<file path="src/rtl/drap_ifetch_pc.sv">
`default_nettype none
// ============================================================================
// Module   : drap_ifetch_pc
// Purpose  : Program counter and IF/ID pipeline register for the MIPS fetch
//            stage. Picks the next PC (jump > branch > stall-hold > PC+4),
//            latches the fetched instruction and PC+4, and inserts bubbles on
//            redirects and flushes.
// Ports    : clk, rst_n           - clock, asynchronous active-low reset
//            pc_out               - current PC (register output)
//            pc_plus4_in          - external adder sum of pc_out + 4
//            imem_rdata           - instruction word at pc_out
//            branch_taken/_target - branch redirect request and destination
//            jump/jump_target     - jump redirect request and destination
//            stall, flush         - hazard-unit controls
//            if_id_instr/_pc4/_valid - IF/ID register contents
//            addr_err             - sticky misaligned-redirect flag
// Revision : 1.0 - initial release
// ============================================================================
module drap_ifetch_pc #(
  parameter logic [31:0] RESET_PC  = 32'h0000_0000,
  parameter logic [31:0] NOP_INSTR = 32'h0000_0000
) (
  input  logic        clk,
  input  logic        rst_n,
  output logic [31:0] pc_out,
  input  logic [31:0] pc_plus4_in,
  input  logic [31:0] imem_rdata,
  input  logic        branch_taken,
  input  logic [31:0] branch_target,
  input  logic        jump,
  input  logic [31:0] jump_target,
  input  logic        stall,
  input  logic        flush,
  output logic [31:0] if_id_instr,
  output logic [31:0] if_id_pc4,
  output logic        if_id_valid,
  output logic        addr_err
);

  logic [31:0] pc_q, pc_d;
  logic [31:0] instr_q, instr_d;
  logic [31:0] pc4_q, pc4_d;
  logic        valid_q, valid_d;
  logic        err_q, err_d;

  logic        redirect;
  logic [31:0] target;

  // Jump wins over branch, so the misalignment check only looks at the
  // target that is actually taken.
  assign redirect = jump | branch_taken;
  assign target   = jump ? jump_target : branch_target;

  always_comb begin
    pc_d    = pc_q;
    instr_d = instr_q;
    pc4_d   = pc4_q;
    valid_d = valid_q;
    err_d   = err_q;

    if (redirect) begin
      // Redirects override stall; the low bits are dropped so fetch stays
      // word aligned even when the target is bad.
      pc_d    = {target[31:2], 2'b00};
      instr_d = NOP_INSTR;
      pc4_d   = 32'h0000_0000;
      valid_d = 1'b0;
      if (target[1:0] != 2'b00) begin
        err_d = 1'b1;
      end
    end else begin
      if (!stall) begin
        pc_d = pc_plus4_in;
      end
      if (flush) begin
        instr_d = NOP_INSTR;
        pc4_d   = 32'h0000_0000;
        valid_d = 1'b0;
      end else if (!stall) begin
        instr_d = imem_rdata;
        pc4_d   = pc_plus4_in;
        valid_d = 1'b1;
      end
    end
  end

  always_ff @(posedge clk or negedge rst_n) begin
    if (!rst_n) begin
      pc_q    <= RESET_PC;
      instr_q <= NOP_INSTR;
      pc4_q   <= 32'h0000_0000;
      valid_q <= 1'b0;
      err_q   <= 1'b0;
    end else begin
      pc_q    <= pc_d;
      instr_q <= instr_d;
      pc4_q   <= pc4_d;
      valid_q <= valid_d;
      err_q   <= err_d;
    end
  end

  assign pc_out      = pc_q;
  assign if_id_instr = instr_q;
  assign if_id_pc4   = pc4_q;
  assign if_id_valid = valid_q;
  assign addr_err    = err_q;

endmodule
`default_nettype wire

</file>
<file path="config.mk">
export PLATFORM = ihp-sg13g2
export DESIGN_NAME = drap_ifetch_pc
export DESIGN_NICKNAME = d
export VERILOG_FILES = /design/src/rtl/drap_ifetch_pc.sv
export SDC_FILE = /design/constraint.sdc
export NUM_CORES = 1
export LEC_CHECK = 0
export ABC_AREA = 1
export BUFFER_PORTS_ARGS = -buffer_cell sg13g2_buf_4
export CAP_MARGIN = 20
export CORE_UTILIZATION = 37
export CTS_CLUSTER_SIZE = 6
export DETAILED_ROUTE_END_ITERATION = 7
export HOLD_SLACK_MARGIN = 0.08
export SYNTH_ARGS = -nofsm -noshare
export SYNTH_HDL_FRONTEND = slang
export SYNTH_SLANG_ARGS = --single-unit
</file>
<file path="constraint.sdc">
create_clock -name clk -period 1.9 [get_ports clk]
set_clock_uncertainty 0.2 [all_clocks]
set_input_delay 0.095 -clock clk [delete_from_list [all_inputs] [get_ports clk]]
set_output_delay 0.095 -clock clk [all_outputs]
set_load 0.005 [all_outputs]
</file>
* Word level (Yosys, flattened, before mapping)
Cells that the tools add are included.
Storage, ports and cells: bits in registers 98, bits of input ports 134, output and inout port bits 98, word-level logic and storage cells 21
Cells by class: equality and inequality tests 2, mux-type cells 11, bitwise operators 1, reductions and logical operators 2
Operators with widths (count):
- two-way mux 32 bit | 8
- two-way mux 1 bit | 3
- != test 3 x 1 -> 1 bit, second input constant | 1
- != test 2 x 1 -> 1 bit, second input constant | 1
- AND reduction 2 bit | 1
- nonzero test 2 bit | 1
- OR 1 bit | 1

* Depth between registers and ports, before layout
Gate-level depths: netlist of the first run.
depth in word-level cells 3, gate-level depth with buffers 9, depth with buffers taken out 5

* Worst setup path after synthesis of the first run
OpenSTA, ideal clock, no wires.
path kind input port to flip-flop, start point input port jump, end point register instr_q[0], in the netlist if_id_instr[0], library setup time 0.116 ns, arrival 0.716 ns, required time 1.584 ns, path slack 0.867 ns, stages 9, path buffers 4, cells stage by stage buf_4 nor2_2 buf_8 nand2_1 nor2_1 buf_4 buf_8 nand2_1 nand2_1
On the way: longest elaborated chain between the ends 2, elaborated cells on any way between the ends 3, those cells by class eq/ne: 1; mux: 1; bitwise: 1
Ends and longest elaborated chain:
- start, declared | line 30 | input logic jump,
- OR 1 bit * | line 51 | assign redirect = jump | branch_taken;
- != test 3 x 1 -> 1 bit (no source line) or two-way mux 32 bit (tied branches)
- end signal, assigned | line 96 | instr_q <= instr_d;
- end, declared | line 41 | logic [31:0] instr_q, instr_d;
Mark *: on every way between the ends. The rest lies on a longest branch, timed or not. A chain may end at the register's enable or synchronous reset.

* Final worst setup path of the first run
start point input port branch_taken, end point register pc4_q[7], in the netlist if_id_pc4[7]
On the way: longest elaborated chain between the ends 2, elaborated cells on any way between the ends 3, those cells by class eq/ne: 1; mux: 1; bitwise: 1
Ends and longest elaborated chain:
- start, declared | line 28 | input logic branch_taken,
- OR 1 bit * | line 51
- != test 3 x 1 -> 1 bit (no source line) or two-way mux 32 bit (tied branches)
- end signal, assigned | line 97 | pc4_q <= pc4_d;
- end, declared | line 42 | logic [31:0] pc4_q, pc4_d;
Marks and branches as above.

==> out/qor.yml, run 1 <==
status:
  status: "finished with violations"
  violations: "fanout limit"
clock_network:
  clock_latency_ns: 0.29
  cts_tree: "built"
  cts_buffer_depth: 2
  cts_root_buffer: "buf_8"
  cts_max_level: 4
  cts_sinks: 98
  cts_made_buffers: 17
  cts.clk_slew.worst_paths_ns: 0.03
power:
  swShare_pct: 16.3
  power_switching_uw: 898
  p_seq_share_pct: 52.8
  p_leak_uw: 0.607
  clockPowerShare_pct: 34.4
  peakVddDrop_uv: 10600
  power_uw: 5530
  power_density_nw_per_um2: 356
  power_frac_comb_pct: 12.8
  internal-power_uw: 4630
yosys:
  synthMuxAreaShare_pct: 0
  avgSynthCellArea_um2: 15.5
  synth_compound_area_share_pct: 2.97
  yosysUniqueCellTypes: 17
  syn_inst: 554
  synth-simple-area-share_pct: 33.5
  synth_comb_area_leader: "simple AND/OR/NAND/NOR gates"
  synth_xor_area_share_pct: 0
  syn_area_um2: 8560
  synth_warnings: 1
  ys_ff_latch: 98
  yosysSeqAreaShare_pct: 56.1
  synth_nets: 688
die:
  boundaryPins: 232
  floorplan.initialDensity_pct: 38.3
  rows: 39
  die_w_um: 187
  core_um2: 22400
  tap_cells: 0
  dieArea_um2: 35000
  die_y_um: 187
routing:
  route.vias.total: 5373
  first_pass_iters: 4
  drc_errors: 0
  wirelength_mm: 26.7
  drt_iter0_markers: 386
  routedWlPerCell_um: 26.2
  ant_nets: 0
  routed_via_density: 5.28
timing:
  fin_crit_ns: 1.80
  fmax_mhz: 557
  rsz0062_at_grt: "false"
  final.setup.tns_ns: 0
  final-setup-viol-count: 0
  drv_fanout: 1
  slew_headroom_pct: 86.0
  slew_violations: 0
  finalHoldViolCount: 0
  fin_crit_sh_pct: 94.6
  tightest_slew_ns: 0.350
cells_and_area:
  final_nets: 1140
  area_growth_pct: 81.2
  num_antenna_cells: 0
  drive_gt1_share_pct: 25.4
global_routing:
  grt_usage_pct: 10.1
  antenna_found_initial: 0
  grt_overflow: 0
  grt_pass1_wl_mm: 40.2
  grt_max_degree: 17
  grt_pass1_vias: 5659
critical_path:
  crit_required_ns: 1.87
  cp-start-kind: "input pin"
  end_kind: "flip-flop"
  crit_arrival_ns: 1.77
  critPathKind: "input pin to flip-flop"
  cp_max_fo: 8
hold_path:
  min_path_type: "flip-flop to flip-flop"
placed_design:
  dp_hpwl_mm: 19.8
  portBuffers: 231
  gp_congestion: 0.567
run:
  maxCapViolCount: 0
Yosys cell counts:
cell type	n	area share, %
nor2b_1	10	1.1
o21ai_1	7	0.74
buf_1	19	1.6
nand4_1	13	1.7
nor2_1	15	1.3
nor2_2	2	0.25
nand3_1	61	6.5
buf_8	13	3.6
nand2b_1	10	1.1
buf_4	3	0.51
buf_2	2	0.21
inv_1	25	1.6
a21oi_1	21	2.2
dfrbpq_1	98	56
nand2_2	1	0.13
nand2_1	253	21
nand3b_1	1	0.15
sequential cells by signal, indices dropped and copies added, names as in the netlist:
signal,cells
pc_out,32
if_id_instr,32
addr_err,1
if_id_pc4,32
if_id_valid,1
power groups by stage:
stage          Sequential, uW  Combinational [uW]  Clock (uW)
2_1_floorplan            2930                 139           0
3_3_place_gp             2940                 475           0
3_5_place_dp             2940                 482           0
4_1_cts                  2920                 696        1930
5_1_grt                  2920                 755        2010
6_report                 2920                 705        1900
logic make-up (layout without fill, tap and decap cells):
group	after synthesis	in the layout
compound gates	28	28
buf+inv	62	526
flops	98	98
simple gates	366	366
what timing repair did:
action / 4_1_cts / 5_1_grt
setup endpoints to repair: 0 / 10
hold buffers: 165 / 0
setup buffers: 0 / 1
gates resized for setup: 0 / 6
endpoints found under the hold margin: 115 / 0
path summary, 6_finish.rpt:
path / startpoint / slack, ns / cells after the start / to
worst min register to register: if_id_instr[16] / 0.09 / 2 / if_id_instr[16]
max in group asynchronous: rst_n / 0.75 / 4 / if_id_instr[9]
min in group asynchronous: rst_n / 0.20 / 2 / addr_err
worst min-delay path: if_id_instr[16] / 0.09 / 2 / if_id_instr[16]
worst max register to register: pc_out[0] / 0.88 / 3 / pc_out[0]
worst max-delay path: branch_taken / 0.10 / 9 / if_id_pc4[7]
final cells by class:
| cell class | instances | area, um^2 |
|---|---|---|
| multi-input combinational | 394 | 3120 |
| inverter | 25 | 136 |
| clock buffer | 17 | 749 |
| fill | 987 | 6840 |
| clock inverter | 14 | 76.2 |
| sequential | 98 | 4800 |
| timing repair buffer | 470 | 6630 |
placed cells by master, fill, tap and decap left out:
| master | instances |
|---|---|
| nand2_1 | 253 |
| buf_4 | 232 |
| dlygate4sd3_1 | 164 |
| dfrbpq_1 | 98 |
| buf_1 | 67 |
| nand3_1 | 61 |
| inv_1 | 39 |
| a21oi_1 | 21 |
| buf_16 | 16 |
| nor2_1 | 14 |
| nand4_1 | 13 |
| nand2b_1 | 10 |
| nor2b_1 | 10 |
| o21ai_1 | 7 |
| buf_2 | 4 |
| nor2_2 | 3 |
| buf_8 | 3 |
| nand2_2 | 1 |
| nand3b_1 | 1 |
| dlygate4sd2_1 | 1 |
per-layer routing:
layer	up-vias	routed length [um]	GRT usage [%]
Metal2	2467	14600	26.8
Metal5	-	0	0
Metal1	2742	-	-
Metal4	0	1370	0.629
Metal3	164	10700	14.5
critical path, stage by stage:
cell,delay [ns]
buf_4,0.07
nor2_2,0.08
dlygate4sd3_1,0.43
buf_2,0.14
buf_1,0.17
buf_2,0.17
nand4_1,0.14
dlygate4sd3_1,0.43
nand2_1,0.04
metrics by stage:
step	utilization [%]	hold WS [ns]	setup WS (ns)	instance area, um^2	cells
6_report	69.4	0.0882	0.103	15500	1018
3_5_place_dp	53.6	0.0656	0.446	12000	821
3_3_place_gp	53.5	0.0649	0.543	12000	818
4_1_cts	69.3	0.0901	0.0188	15500	1017
5_1_grt	69.4	0.100	0.0174	15500	1018
2_1_floorplan	-	-0.00799	0.867	8560	554
Power figures use the tool's default switching activity.
==> inputs of run 2 (changes only) <==
--- a/config.mk
+++ b/config.mk
@@ -8,7 +8,7 @@
 export ABC_AREA = 1
 export BUFFER_PORTS_ARGS = -buffer_cell sg13g2_buf_4
 export CAP_MARGIN = 20
-export CORE_UTILIZATION = 37
+export CORE_UTILIZATION = 35
 export CTS_CLUSTER_SIZE = 6
 export DETAILED_ROUTE_END_ITERATION = 7
 export HOLD_SLACK_MARGIN = 0.08
==> out/qor.yml, run 2 (same netlist as run 1, synthesis figures left out) <==
status:
  status: "finished with violations"
  violations: "fanout limit"
power:
  p_seq_share_pct: 52.5  # -0.3 points
  p_leak_uw: 0.699  # +15%
  swShare_pct: 16.5  # +0.23 points
  clockPowerShare_pct: 34.5  # about the same
  internal-power_uw: 4640  # +0.36%
  peakVddDrop_uv: 4420  # -58%
  power_switching_uw: 916  # +2.0%
  power_frac_comb_pct: 13.0  # +0.2 points
  power_density_nw_per_um2: 349  # -1.9%
routing:
  dr_wl_metal3_mm: 10.7  # -0.34%
  drc_errors: 0  # unchanged
  routed_via_density: 5.37  # +1.7%
  drt_iter0_markers: 337  # -13%
  wirelength_mm: 27.9  # +4.7%
  ant_nets: 0  # unchanged
  route.vias.total: 5573  # +3.7%
  routedWlPerCell_um: 26.9  # +2.7%
  wl_metal4_mm: 1.17  # -15%
  metal2_length_mm: 16.1  # +10%
  first_pass_iters: 5  # +1
die:
  core_um2: 24200  # +8.1%
  die_y_um: 191  # +2.3%
  boundaryPins: 232  # unchanged
  tap_cells: 0  # unchanged
  floorplan.initialDensity_pct: 35.4  # -2.9 points
  die_w_um: 191  # +2.3%
  dieArea_um2: 36600  # +4.6%
  rows: 41  # +5.1%
clock_network:
  cts_sinks: 98  # unchanged
  cts.clk_slew.worst_paths_ns: 0.03  # about the same
  cts_buffer_depth: 2  # unchanged
  cts_root_buffer: "buf_8"
  cts_tree: "built"
  cts_max_level: 4  # unchanged
  clock_latency_ns: 0.29  # about the same
  cts_made_buffers: 17  # unchanged
critical_path:
  crit_required_ns: 1.87  # about the same
  cp-start-kind: "input pin"
  max_stage_delay_ns: 0.39  # -0.04 ns
  critPathMostFrequentCell: "dlygate4sd3_1"
  critPathKind: "input pin to flip-flop"
  crit_slowest_cell: "dlygate4sd3_1"
  crit_path_cell_trace: "dlygate4sd3_1 > buf_4 > nand2_1 > nand2_1 > dlygate4sd3_1 > nand2_1 > dlygate4sd3_1 > a21oi_1 > dlygate4sd3_1"
  crit_arrival_ns: 1.84  # +0.07 ns
  end_kind: "flip-flop"
  cp_max_fo: 1  # -7
  r2r_start: "if_id_pc4[0]"
  critPathLaunch: "branch_target[14]"
timing:
  final-setup-viol-count: 0  # unchanged
  final.setup.tns_ns: 0  # unchanged
  hold-worst-slack_ns: 0.0841  # -0.00410 ns
  drv_fanout: 1  # unchanged
  setup_slack_ns: 0.0326  # -0.0707 ns
  fmax_mhz: 535  # -3.8%
  slew_violations: 0  # unchanged
  finalHoldViolCount: 0  # unchanged
  slew_headroom_pct: 86.8  # +0.82 points
  fin_crit_sh_pct: 98.3  # +3.7 points
  fin_crit_ns: 1.87  # +0.0707 ns
  tightest_slew_ns: 0.330  # -0.0204 ns
global_routing:
  antenna_found_initial: 0  # unchanged
  grt_overflow: 0  # unchanged
  grt_max_degree: 17  # unchanged
  grt_usage_pct: 9.90  # -0.24 points
  grt_pass1_vias: 5618  # -0.72%
  grt_pass1_wl_mm: 41.1  # +2.2%
placed_design:
  portBuffers: 231  # unchanged
  gp_congestion: 0.559  # -1.4%
  pre_cts_ws_ns: 0.374  # -0.0725 ns
  dp_hpwl_mm: 20.0  # +0.64%
  dp_cells: 812  # -1.1%
cells_and_area:
  final_cell_mix: "nand2_1, buf_4, dlygate4sd3_1"
  fill_cells: 1124  # +14%
  area_growth_pct: 85.8
  stdcell_count: 1038  # +2.0%
  seqCellArea_um2: 4800  # unchanged
  drive_gt1_share_pct: 25.0  # -0.39 points
  final_nets: 1160  # +1.8%
  num_antenna_cells: 0  # unchanged
  layout_commonest_cell: "nand2_1"
  multi_input_area_um2: 3120  # -0.12%
hold_path:
  hp-start: "flush"
  min_path_type: "input pin to flip-flop"
run:
  maxCapViolCount: 0  # unchanged
-- run 2: changes by cell type in the layout (fill, tap and decap cells not counted), sizes merged --
cell,previous run,this run
buf,322,312
dlygate4sd2,1,0
dlygate4sd3,164,195
-- run 2: through the flow --
stage | cell area (um^2) | utilization [%] | power [uW]
2_1_floorplan | 8560 | - | 3070
3_3_place_gp | 11900 | 49.2 | 3410
3_5_place_dp | 11900 | 49.2 | 3420
4_1_cts | 15500 | 64.1 | 5530
5_1_grt | 15900 | 65.8 | 5730
6_report | 15900 | 65.8 | 5560
-- run 2: final timing paths --
check	cells past startpoint	to	slack [ns]
hold / removal	6	if_id_instr[22]	0.08
min in group asynchronous	2	if_id_instr[18]	0.20
max in group asynchronous	4	pc_out[22]	0.75
hold reg to reg	2	if_id_pc4[29]	0.09
setup reg to reg	3	if_id_pc4[0]	0.84
setup / recovery	9	pc_out[14]	0.03
-- run 2: layer usage --
metal / vias up / share of wire [%] / GRT usage [%]
Metal1: 2790 / - / -
Metal2: 2622 / 58 / 27.3
Metal3: 161 / 38 / 13.5
Metal4: 0 / 4.2 / 0.475
Metal5: - / 0 / 0
-- run 2: area by class of cell --
type	instances	share of cell area, %
Inverter	25	0.866
Clock inverter	14	0.479
Multi-Input combinational cell	394	19.6
Sequential cell	98	30.2
Clock buffer	17	4.71
Timing Repair Buffer	490	44.2
-- run 2: worst max-delay path, delay by kind of cell --
kind                   cells  cell delay [ns]
AOI/OAI and AO/OA          1             0.06
buffers and inverters      5             1.55
and+or+nand+nor            3             0.14
-- run 2: what timing repair did --
item	in CTS	in global routing
hold buffers	169	28
endpoints found under the hold margin	123	12
setup buffers	0	0
endpoints found under the setup margin	0	2
resized for setup	0	1
-- run 2: power groups by stage --
stage	Clock [uW]	Sequential, uW	Combinational (uW)
floorplan	0	2930	139
CTS	1950	2920	666
global placement	0	2940	470
detailed placement	0	2940	476
finish	1920	2920	725
global route	2040	2920	775
==> inputs of run 3 (changes only) <==
==> constraint.sdc (replaced) <==
create_clock -name clk -period 1.6 [get_ports clk]
set_clock_uncertainty 0.2 [all_clocks]
set_input_delay 0.08 -clock clk [delete_from_list [all_inputs] [get_ports clk]]
set_output_delay 0.08 -clock clk [all_outputs]
set_load 0.005 [all_outputs]
==> out/qor.yml, run 3 (same netlist as run 1, synthesis figures left out) <==
cells_and_area:
  layout_commonest_cell: "nand2_1"
  fill_cells: 1119  # -0.44%
  multi_input_area_um2: 3120  # +0.12%
  area_growth_pct: 83.6
  num_antenna_cells: 0  # unchanged
  final_area_um2: 15700  # -1.2%
  final_nets: 1149  # -0.95%
  final_cell_mix: "nand2_1, buf_4, dlygate4sd3_1"
  seqCellArea_um2: 4800  # unchanged
  drive_gt1_share_pct: 25.9  # +0.85 points
placed_design:
  pre_cts_ws_ns: 0.155  # -0.218 ns
  portBuffers: 231  # unchanged
  dpl_cell_area_um2: 12000  # +0.47%
  gp_congestion: 0.557  # -0.29%
  dp_hpwl_mm: 20.0  # about the same
timing:
  final-setup-viol-count: 0  # unchanged
  rsz0062_at_grt: "false"
  fin_crit_sh_pct: 96.0
  slew_headroom_pct: 90.5  # +3.6 points
  tightest_slew_ns: 0.239  # -0.0911 ns
  hold-worst-slack_ns: 0.0583  # -0.0257 ns
  slew_violations: 0  # unchanged
  final.setup.tns_ns: 0  # unchanged
  drv_fanout: 1  # unchanged
  finalHoldViolCount: 0  # unchanged
  setup_slack_ns: 0.0642  # +0.0317 ns
  fin_crit_ns: 1.54
  fmax_mhz: 651
status:
  status: "finished with violations"
  violations: "fanout limit"
routing:
  drt_iter0_markers: 294  # -13%
  drc_errors: 0  # unchanged
  first_pass_iters: 4  # -1
  wirelength_mm: 28.1  # +0.47%
  routedWlPerCell_um: 27.3  # +1.5%
  ant_nets: 0  # unchanged
  route.vias.total: 5561  # -0.22%
  routed_via_density: 5.41  # +0.85%
power:
  power_switching_uw: 1100  # +20%
  p_leak_uw: 0.708  # +1.3%
  power_uw: 6610  # +19%
  power_frac_comb_pct: 12.9  # about the same
  internal-power_uw: 5510  # +19%
  peakVddDrop_uv: 7220  # +63%
  clockPowerShare_pct: 34.6  # about the same
  power_density_nw_per_um2: 420  # +20%
  p_seq_share_pct: 52.5  # about the same
  swShare_pct: 16.6  # +0.17 points
clock_network:
  cts_sinks: 98  # unchanged
  cts_tree: "built"
  cts_buffer_depth: 2  # unchanged
  cts.clk_slew.worst_paths_ns: 0.03  # about the same
  clock_latency_ns: 0.29  # about the same
  cts_root_buffer: "buf_8"
  cts_max_level: 4  # unchanged
  cts_made_buffers: 17  # unchanged
  postCtsSetupBuffers: 0  # unchanged
critical_path:
  end_kind: "flip-flop"
  crit_arrival_ns: 1.50  # -0.34 ns
  max_stage_delay_ns: 0.41  # +0.02 ns
  cp-start-kind: "input pin"
  critPathMostFrequentCell: "dlygate4sd3_1"
  critPathKind: "input pin to flip-flop"
  crit_slowest_cell: "dlygate4sd3_1"
  crit_path_cell_trace: "dlygate4sd3_1 > buf_4 > nand3_1 > dlygate4sd3_1 > nand2_1 > nor2_1 > dlygate4sd3_1 > nor2b_1"
  crit_required_ns: 1.57  # -0.30 ns
  cp_max_fo: 1  # unchanged
run:
  maxCapViolCount: 0  # unchanged
die:
  floorplan.initialDensity_pct: 35.4  # unchanged
  die_w_um: 191  # unchanged
  dieArea_um2: 36600  # unchanged
  boundaryPins: 232  # unchanged
  die_y_um: 191  # unchanged
  rows: 41  # unchanged
  core_um2: 24200  # unchanged
  tap_cells: 0  # unchanged
global_routing:
  grt_usage_pct: 10.2  # +0.27 points
  grt_pass1_vias: 5646  # +0.50%
  antenna_found_initial: 0  # unchanged
  grt_max_degree: 17  # unchanged
  grt_overflow: 0  # unchanged
  grt_pass1_wl_mm: 41.9  # +1.8%
hold_path:
  min_path_type: "input pin to flip-flop"
[run 3: metal layers]
layer	vias up	global-route usage, %	routed length, um	share of wire, %
Metal1	2775	-	-	-
Metal2	2597	27.8	15900	57
Metal3	186	13.9	10800	38
Metal4	3	0.646	1350	4.8
Metal5	-	0	10	0.036
[run 3: what timing repair did]
action	in CTS	in global routing
hold buffers	170	9
hold endpoints to repair	129	17
gates resized for setup	0	5
endpoints found under the setup margin	0	12
[run 3: worst paths after layout]
check	startpoint	endpoint	slack (ns)	cells past startpoint
max in group asynchronous	rst_n	if_id_pc4[2]	0.50	4
worst max-delay path	branch_target[23]	pc_out[23]	0.06	8
worst min-delay path	jump	pc_out[13]	0.06	6
worst min register to register	if_id_instr[21]	if_id_instr[21]	0.09	2
worst max register to register	pc_out[7]	pc_out[7]	0.56	3
min in group asynchronous	rst_n	if_id_instr[12]	0.17	2
[run 3: layout make-up]
type | count | area share [%]
sequential | 98 | 30.5
timing repair buffer | 479 | 43.5
inverter | 25 | 0.877
multi-input combinational | 394 | 19.9
clock inverter | 14 | 0.485
clock buffer | 17 | 4.77
[run 3: stage by stage]
step                cells  utilization [%]
finish               1027             65.0
CTS                  1018             64.4
detailed placement    817             49.5
global route         1027             65.0
floorplan             554                -
global placement      817             49.5
[run 3: worst max-delay path, delay by kind of cell]
kind	cells	cell delay, ns
buffers and inverters	4	1.22
AND/OR/NAND/NOR	4	0.21
[run 3: power by group through the flow]
stage          sequential, uW  clock [uW]  combinational [uW]
2_1_floorplan            3480           0                 165
3_3_place_gp             3490           0                 566
3_5_place_dp             3490           0                 571
4_1_cts                  3460        2320                 822
5_1_grt                  3470        2420                 914
6_report                 3470        2290                 853
